===== src/rtl/btb_updater.sv =====
// BTB update / mispredict-redirect unit for the execute stage, with a squash window after each redirect.
// Optional per-row 2-bit hysteresis on the BTB valid bit is enabled by defining BTB_HYST_EN.
module btb_updater #(
    parameter int BTB_num_rows = 256,
    parameter int SQUASH_SLOTS = 2
) (
    input  logic        clk,
    input  logic        reset,
    input  logic        i_ex_valid,
    input  logic        i_ex_is_branch,
    input  logic        i_stall,
    input  logic [15:0] i_ex_pc,
    input  logic        i_ex_taken,
    input  logic [15:0] i_ex_target,
    input  logic        i_ex_pred_valid,
    input  logic [15:0] i_ex_pred_bt,
    output logic        o_btb_wr,
    output logic [15:0] o_btb_wpc,
    output logic        o_btb_valid,
    output logic [15:0] o_btb_bt,
    output logic        o_redirect,
    output logic [15:0] o_redirect_pc,
    output logic [15:0] o_branch_cnt,
    output logic [15:0] o_mispred_cnt
);

    localparam int IDX_W = $clog2(BTB_num_rows);

    typedef enum logic {
        IDLE,
        SQUASH
    } state_t;

    state_t      state;
    logic [2:0]  squash_cnt;

    logic             accept;
    logic             mispredict;
    logic [15:0]      actual_next_pc;
    logic             new_valid;
    logic [15:0]      new_bt;
    logic             need_write;
    logic [IDX_W-1:0] row_idx;

    assign row_idx = i_ex_pc[IDX_W-1:0];

`ifdef BTB_HYST_EN
    logic [1:0] hyst [BTB_num_rows];
    logic [1:0] hyst_cur;
    logic [1:0] hyst_upd;

    always_comb begin
        hyst_cur = hyst[row_idx];
        hyst_upd = hyst_cur;
        if (i_ex_taken) begin
            if (hyst_cur != 2'd3) hyst_upd = hyst_cur + 2'd1;
        end else begin
            if (hyst_cur != 2'd0) hyst_upd = hyst_cur - 2'd1;
        end
    end

    // Counters track every accepted branch, whether or not the BTB entry itself changes.
    always_ff @(posedge clk) begin
        if (reset) begin
            for (int i = 0; i < BTB_num_rows; i++) begin
                hyst[i] <= 2'd0;
            end
        end else if (accept) begin
            hyst[row_idx] <= hyst_upd;
        end
    end

    assign new_valid = hyst_upd[1];
`else
    assign new_valid = i_ex_taken;
`endif

    always_comb begin
        accept         = i_ex_valid && i_ex_is_branch && !i_stall && (state == IDLE);
        mispredict     = (i_ex_pred_valid != i_ex_taken) ||
                         (i_ex_taken && i_ex_pred_valid && (i_ex_pred_bt != i_ex_target));
        actual_next_pc = i_ex_taken ? i_ex_target : i_ex_pc + 16'd2;
        new_bt         = i_ex_taken ? i_ex_target : i_ex_pred_bt;
        need_write     = {new_valid, new_bt} != {i_ex_pred_valid, i_ex_pred_bt};
    end

    // Strobes default low every cycle so each response is a single-cycle pulse, even under stall.
    always_ff @(posedge clk) begin
        if (reset) begin
            state         <= IDLE;
            squash_cnt    <= 3'd0;
            o_btb_wr      <= 1'b0;
            o_btb_wpc     <= 16'd0;
            o_btb_valid   <= 1'b0;
            o_btb_bt      <= 16'd0;
            o_redirect    <= 1'b0;
            o_redirect_pc <= 16'd0;
            o_branch_cnt  <= 16'd0;
            o_mispred_cnt <= 16'd0;
        end else begin
            o_btb_wr   <= 1'b0;
            o_redirect <= 1'b0;
            case (state)
                IDLE: begin
                    if (accept) begin
                        o_branch_cnt <= o_branch_cnt + 16'd1;
                        o_btb_wr     <= need_write;
                        o_btb_wpc    <= {i_ex_pc[15:IDX_W], row_idx};
                        o_btb_valid  <= new_valid;
                        o_btb_bt     <= new_bt;
                        if (mispredict) begin
                            o_redirect    <= 1'b1;
                            o_redirect_pc <= actual_next_pc;
                            o_mispred_cnt <= o_mispred_cnt + 16'd1;
                            state         <= SQUASH;
                            squash_cnt    <= 3'(SQUASH_SLOTS);
                        end
                    end
                end
                SQUASH: begin
                    // Wrong-path slots are only consumed on unstalled cycles.
                    if (!i_stall) begin
                        if (squash_cnt <= 3'd1) begin
                            state      <= IDLE;
                            squash_cnt <= 3'd0;
                        end else begin
                            squash_cnt <= squash_cnt - 3'd1;
                        end
                    end
                end
                default: begin
                    state      <= IDLE;
                    squash_cnt <= 3'd0;
                end
            endcase
        end
    end

endmodule

===== config.mk =====
export PLATFORM = ihp-sg13g2
export DESIGN_NAME = btb_updater
export DESIGN_NICKNAME = d
export VERILOG_FILES = /design/src/rtl/btb_updater.sv
export SDC_FILE = /design/constraint.sdc
export NUM_CORES = 1
export LEC_CHECK = 0
export BUFFER_PORTS_ARGS = -buffer_cell sg13g2_buf_2
export CORE_ASPECT_RATIO = 1.4
export CORE_UTILIZATION = 54
export DETAILED_ROUTE_END_ITERATION = 10
export PLACE_DENSITY = 0.81
export SLEW_MARGIN = 10
export SYNTH_ARGS = -nofsm -noshare
export SYNTH_HDL_FRONTEND = slang
export SYNTH_SLANG_ARGS = --single-unit

===== constraint.sdc =====
create_clock -name clk -period 1.8 [get_ports clk]
set_clock_uncertainty 0.1 [all_clocks]
set_input_delay 0.09 -clock clk [delete_from_list [all_inputs] [get_ports clk]]
set_output_delay 0.09 -clock clk [all_outputs]
set_load 0.02 [all_outputs]

==> key figures <==
Status
  – Status: finished with violations
  – Violated checks: fanout limit

Final layout
  – Net count, final: 890
  – P&R area growth vs syn: 34.83%
  – Layout fillers: 693
  – Sequential cell area: 4262 sq um
  – Share of cells above drive strength 1: 19.36%
  – Final core occ: 75.41%
  – N_diodes: 0
  – Area of the multi-input gates: 4240 sq um

Clocking
  – H-tree depth: 4
  – Clk sinks: 87
  – CTS tree: done
  – Total CTS buffers: 17
  – Worst-path clk slew: 0.03 ns
  – Clk root buf: buf_8
  – Worst-Skew Late Latency: 0.30 ns
  – Clock buffer depth: 2

Flow run
  – Max-Cap Viols: 0

Hold path
  – Worst hold-check path type: in2reg
  – Hold endpoint: o_btb_bt[7]
  – Hold Crit Depth: 4
  – Hold Startpoint: i_ex_pred_bt[7]

Worst setup path
  – Worst path max stage delay: 0.36 ns
  – Kind of critical path: in2reg
  – Critical path's slowest cell: dlygate4sd3_1
  – Buf+Inv Stages, Crit Path: 3
  – Worst Reg-to-Reg Cells: 7
  – Crit path max fanout: 8
  – CP required: 1.88 ns
  – Worst Setup Start Kind: input pin
  – R2R Path End: o_btb_bt[11]
  – R2R setup slack: 0.24 ns
  – Crit-path cells: dlygate4sd3_1 -> buf_2 -> xnor2_1 -> nand4_1 -> nor3_1 -> a21o_1 -> buf_1 -> mux2_1
  – CP Capture Type: register
  – Crit path DAT: 1.74 ns
  – R2R Path Start: state
  – Worst path top cell family by delay: buffers and inverters

Placement
  – DP Wirelength: 16,680 um
  – Port Buf Inserts: 137
  – Gp weighted congestion: 0.5637

Power and ir drop
  – Pwr dens: 419.4 nW/um^2
  – Peak VDD IR: 0.006566 V
  – Clk pwr share: 38.9%
  – Internal power: 4.189 mW
  – Net switching power: 868.0 uW
  – Pleak: 329.9 nW
  – Switch share: 17.16%
  – Register share of total power: 53.3%
  – Combinational fraction of design power: 7.8%

Routing
  – Pre-antenna DRT Iters: 4
  – Post-route antenna net violation count: 0
  – Routed length per instance: 25.42 um
  – Drc violations: 0
  – Via count: 4,834
  – DRT iter0 DRCs: 461
  – Detailed Route WL: 21,410 um
  – Vias/cell: 5.741

Timing
  – Fin crit share: 92.26%
  – Slew Viols, Final: 0
  – Worst-Margin Slew: 0.3200 ns
  – RSZ-0062 raised after global routing: false
  – Final Hold Fails: 0
  – FMAX: 0.6021 GHz
  – Number of max-fanout violations in the final report: 1
  – Endpoints failing setup: 0
  – Worst Hold Slack: 0.01473 ns
  – Slew HR: 87.24%
  – Final setup TNS: 0 ns
  – Final Critical Period: 1.661 ns

Synth
  – Area contributors post-synth: dfrbpq_1 48%, mux2_1 7.9%, nand2_1 5.6%
  – YS warnings: 1
  – Dominant synthesized flop cell: dfrbpq_1
  – Post-synthesis sequential area ratio: 47.65%
  – Gate Count Post-Synth: 563
  – Most common cell in the synthesized netlist: dfrbpq_1
  – Post-synth cell types: 30
  – Number of synthesized register bits: 87
  – Most instantiated cells after synthesis: 87 x dfrbpq_1, 69 x nand2_1, 58 x nor2_1
  – Post-synthesis cell area: 8945 sq um
  – Avg Inst Size Synth: 15.89 sq um
  – Largest area contributor in the netlist: dfrbpq_1
  – Synth top area share: 47.65%

Floorplan
  – DIE HEIGHT: 187.3 um
  – Die width: 143.8 um
  – CORE AREA: 15,990 sq um
  – Die area: 26,930 sq um
  – Starting Density: 55.93%
  – # IOs: 138
  – # rows: 39
  – Tapcells: 0

Global routing
  – First-pass GRT wire length: 32,880 um
  – Remaining Overflow, GRT: 0
  – Largest net degree at the start of global routing: 17
  – Antenna violations before repair: 0
  – Vias in the first global route: 4,840
  – GRT Util Overall: 10.85%
-- worst reg2reg max path: stages, from the launching register on --
cell and delay (ns):
dfrbpq_1 0.19, or2_1 0.16, or2_1 0.23, buf_1 0.17
a21oi_1 0.08, dlygate4sd3_1 0.38, a21oi_1 0.04, nor2_1 0.07
-- worst max-delay path by stage --
stage	from	to	slack [ns]	depth (start not counted)
floorplan	o_mispred_cnt[4]	o_mispred_cnt[10]	0.48	6
CTS	i_ex_pred_bt[9]	o_redirect_pc[12]	0.08	8
detailed placement	i_ex_target[9]	o_redirect_pc[12]	0.16	7
global placement	i_ex_target[9]	o_redirect_pc[11]	0.29	7
global route	i_ex_pred_bt[8]	o_redirect_pc[1]	0.08	8
finish	i_ex_pred_bt[8]	o_redirect_pc[12]	0.14	8
-- cells by family (layout without fill, tap and decap cells) --
kind of cell    Yosys count  in the layout  share of synthesized area (%)
simple gates            253            253                          24.44
compound gates           89             89                          9.412
flops                    87             87                          47.65
buf+inv                  60            253                          4.990
mux                      39             39                          7.911
xor+xnor                 34             34                          5.517
other cells               1             87                        0.08114
-- per-layer routing --
layer	wire [um]	GRT usage (%)
Metal3	8738	15.69
Metal2	10860	27.52
Metal5	1	0
Metal4	1809	1.284
-- layout by cell type (no fill, tap or decap), types with 3 or more instances in the layout --
cell and count:
buf_2 140, dfrbpq_1 87, tiehi 87, nand2_1 69
nor2_1 58, a21oi_1 55, buf_1 46, mux2_1 39
nor2b_1 32, o21ai_1 27, dlygate4sd3_1 26, xnor2_1 25
nand3_1 23, inv_1 23, nand4_1 18, buf_16 16
nor3_1 12, xor2_1 9, and2_1 9, nand2b_1 8
or3_1 5, and4_1 4, or2_1 4, a221oi_1 3
nor4_1 3, and3_1 3
-- per-stage QoR --
| step | total power, mW | worst slack, ns | instance area [sq um] | instances |
|---|---|---|---|---|
| 2_1_floorplan | 2.916 | 0.4823 | 9569 | 649 |
| 3_3_place_gp | 3.054 | 0.2898 | 10830 | 790 |
| 3_5_place_dp | 3.063 | 0.1647 | 10830 | 790 |
| 4_1_cts | 5.078 | 0.08414 | 12050 | 842 |
| 5_1_grt | 5.197 | 0.08211 | 12060 | 842 |
| 6_report | 5.058 | 0.1392 | 12060 | 842 |
-- area by class of cell --
cell class | count | share of cell area, %
sequential | 87 | 35.34
multi-input combinational | 415 | 35.16
timing repair buffer | 213 | 17.02
clock buffer | 17 | 6.213
tie | 87 | 5.235
inverter | 14 | 0.6319
clock inverter | 9 | 0.4062
-- repair_timing --
item | CTS | global route
setup buffers | 0 | 0
endpoints found under the hold margin | 25 | 0
resized for setup | 0 | 1
hold buffers | 26 | 0
endpoints found under the setup margin | 0 | 3
-- flip-flops by register name, indices dropped and copies added (netlist names) --
name	cells
o_btb_wpc	16
squash_cnt	3
o_mispred_cnt	16
o_btb_valid	1
o_redirect	1
o_btb_bt	16
o_btb_wr	1
state	1
o_branch_cnt	16
o_redirect_pc	16
-- power groups by stage --
stage	logic (mW)	registers [mW]	clock network, mW
6_report	0.396	2.69	1.97
5_1_grt	0.431	2.70	2.07
4_1_cts	0.383	2.69	2.00
3_5_place_dp	0.345	2.72	0
3_3_place_gp	0.338	2.72	0
2_1_floorplan	0.178	2.74	0
Power figures use the tool's default switching activity.
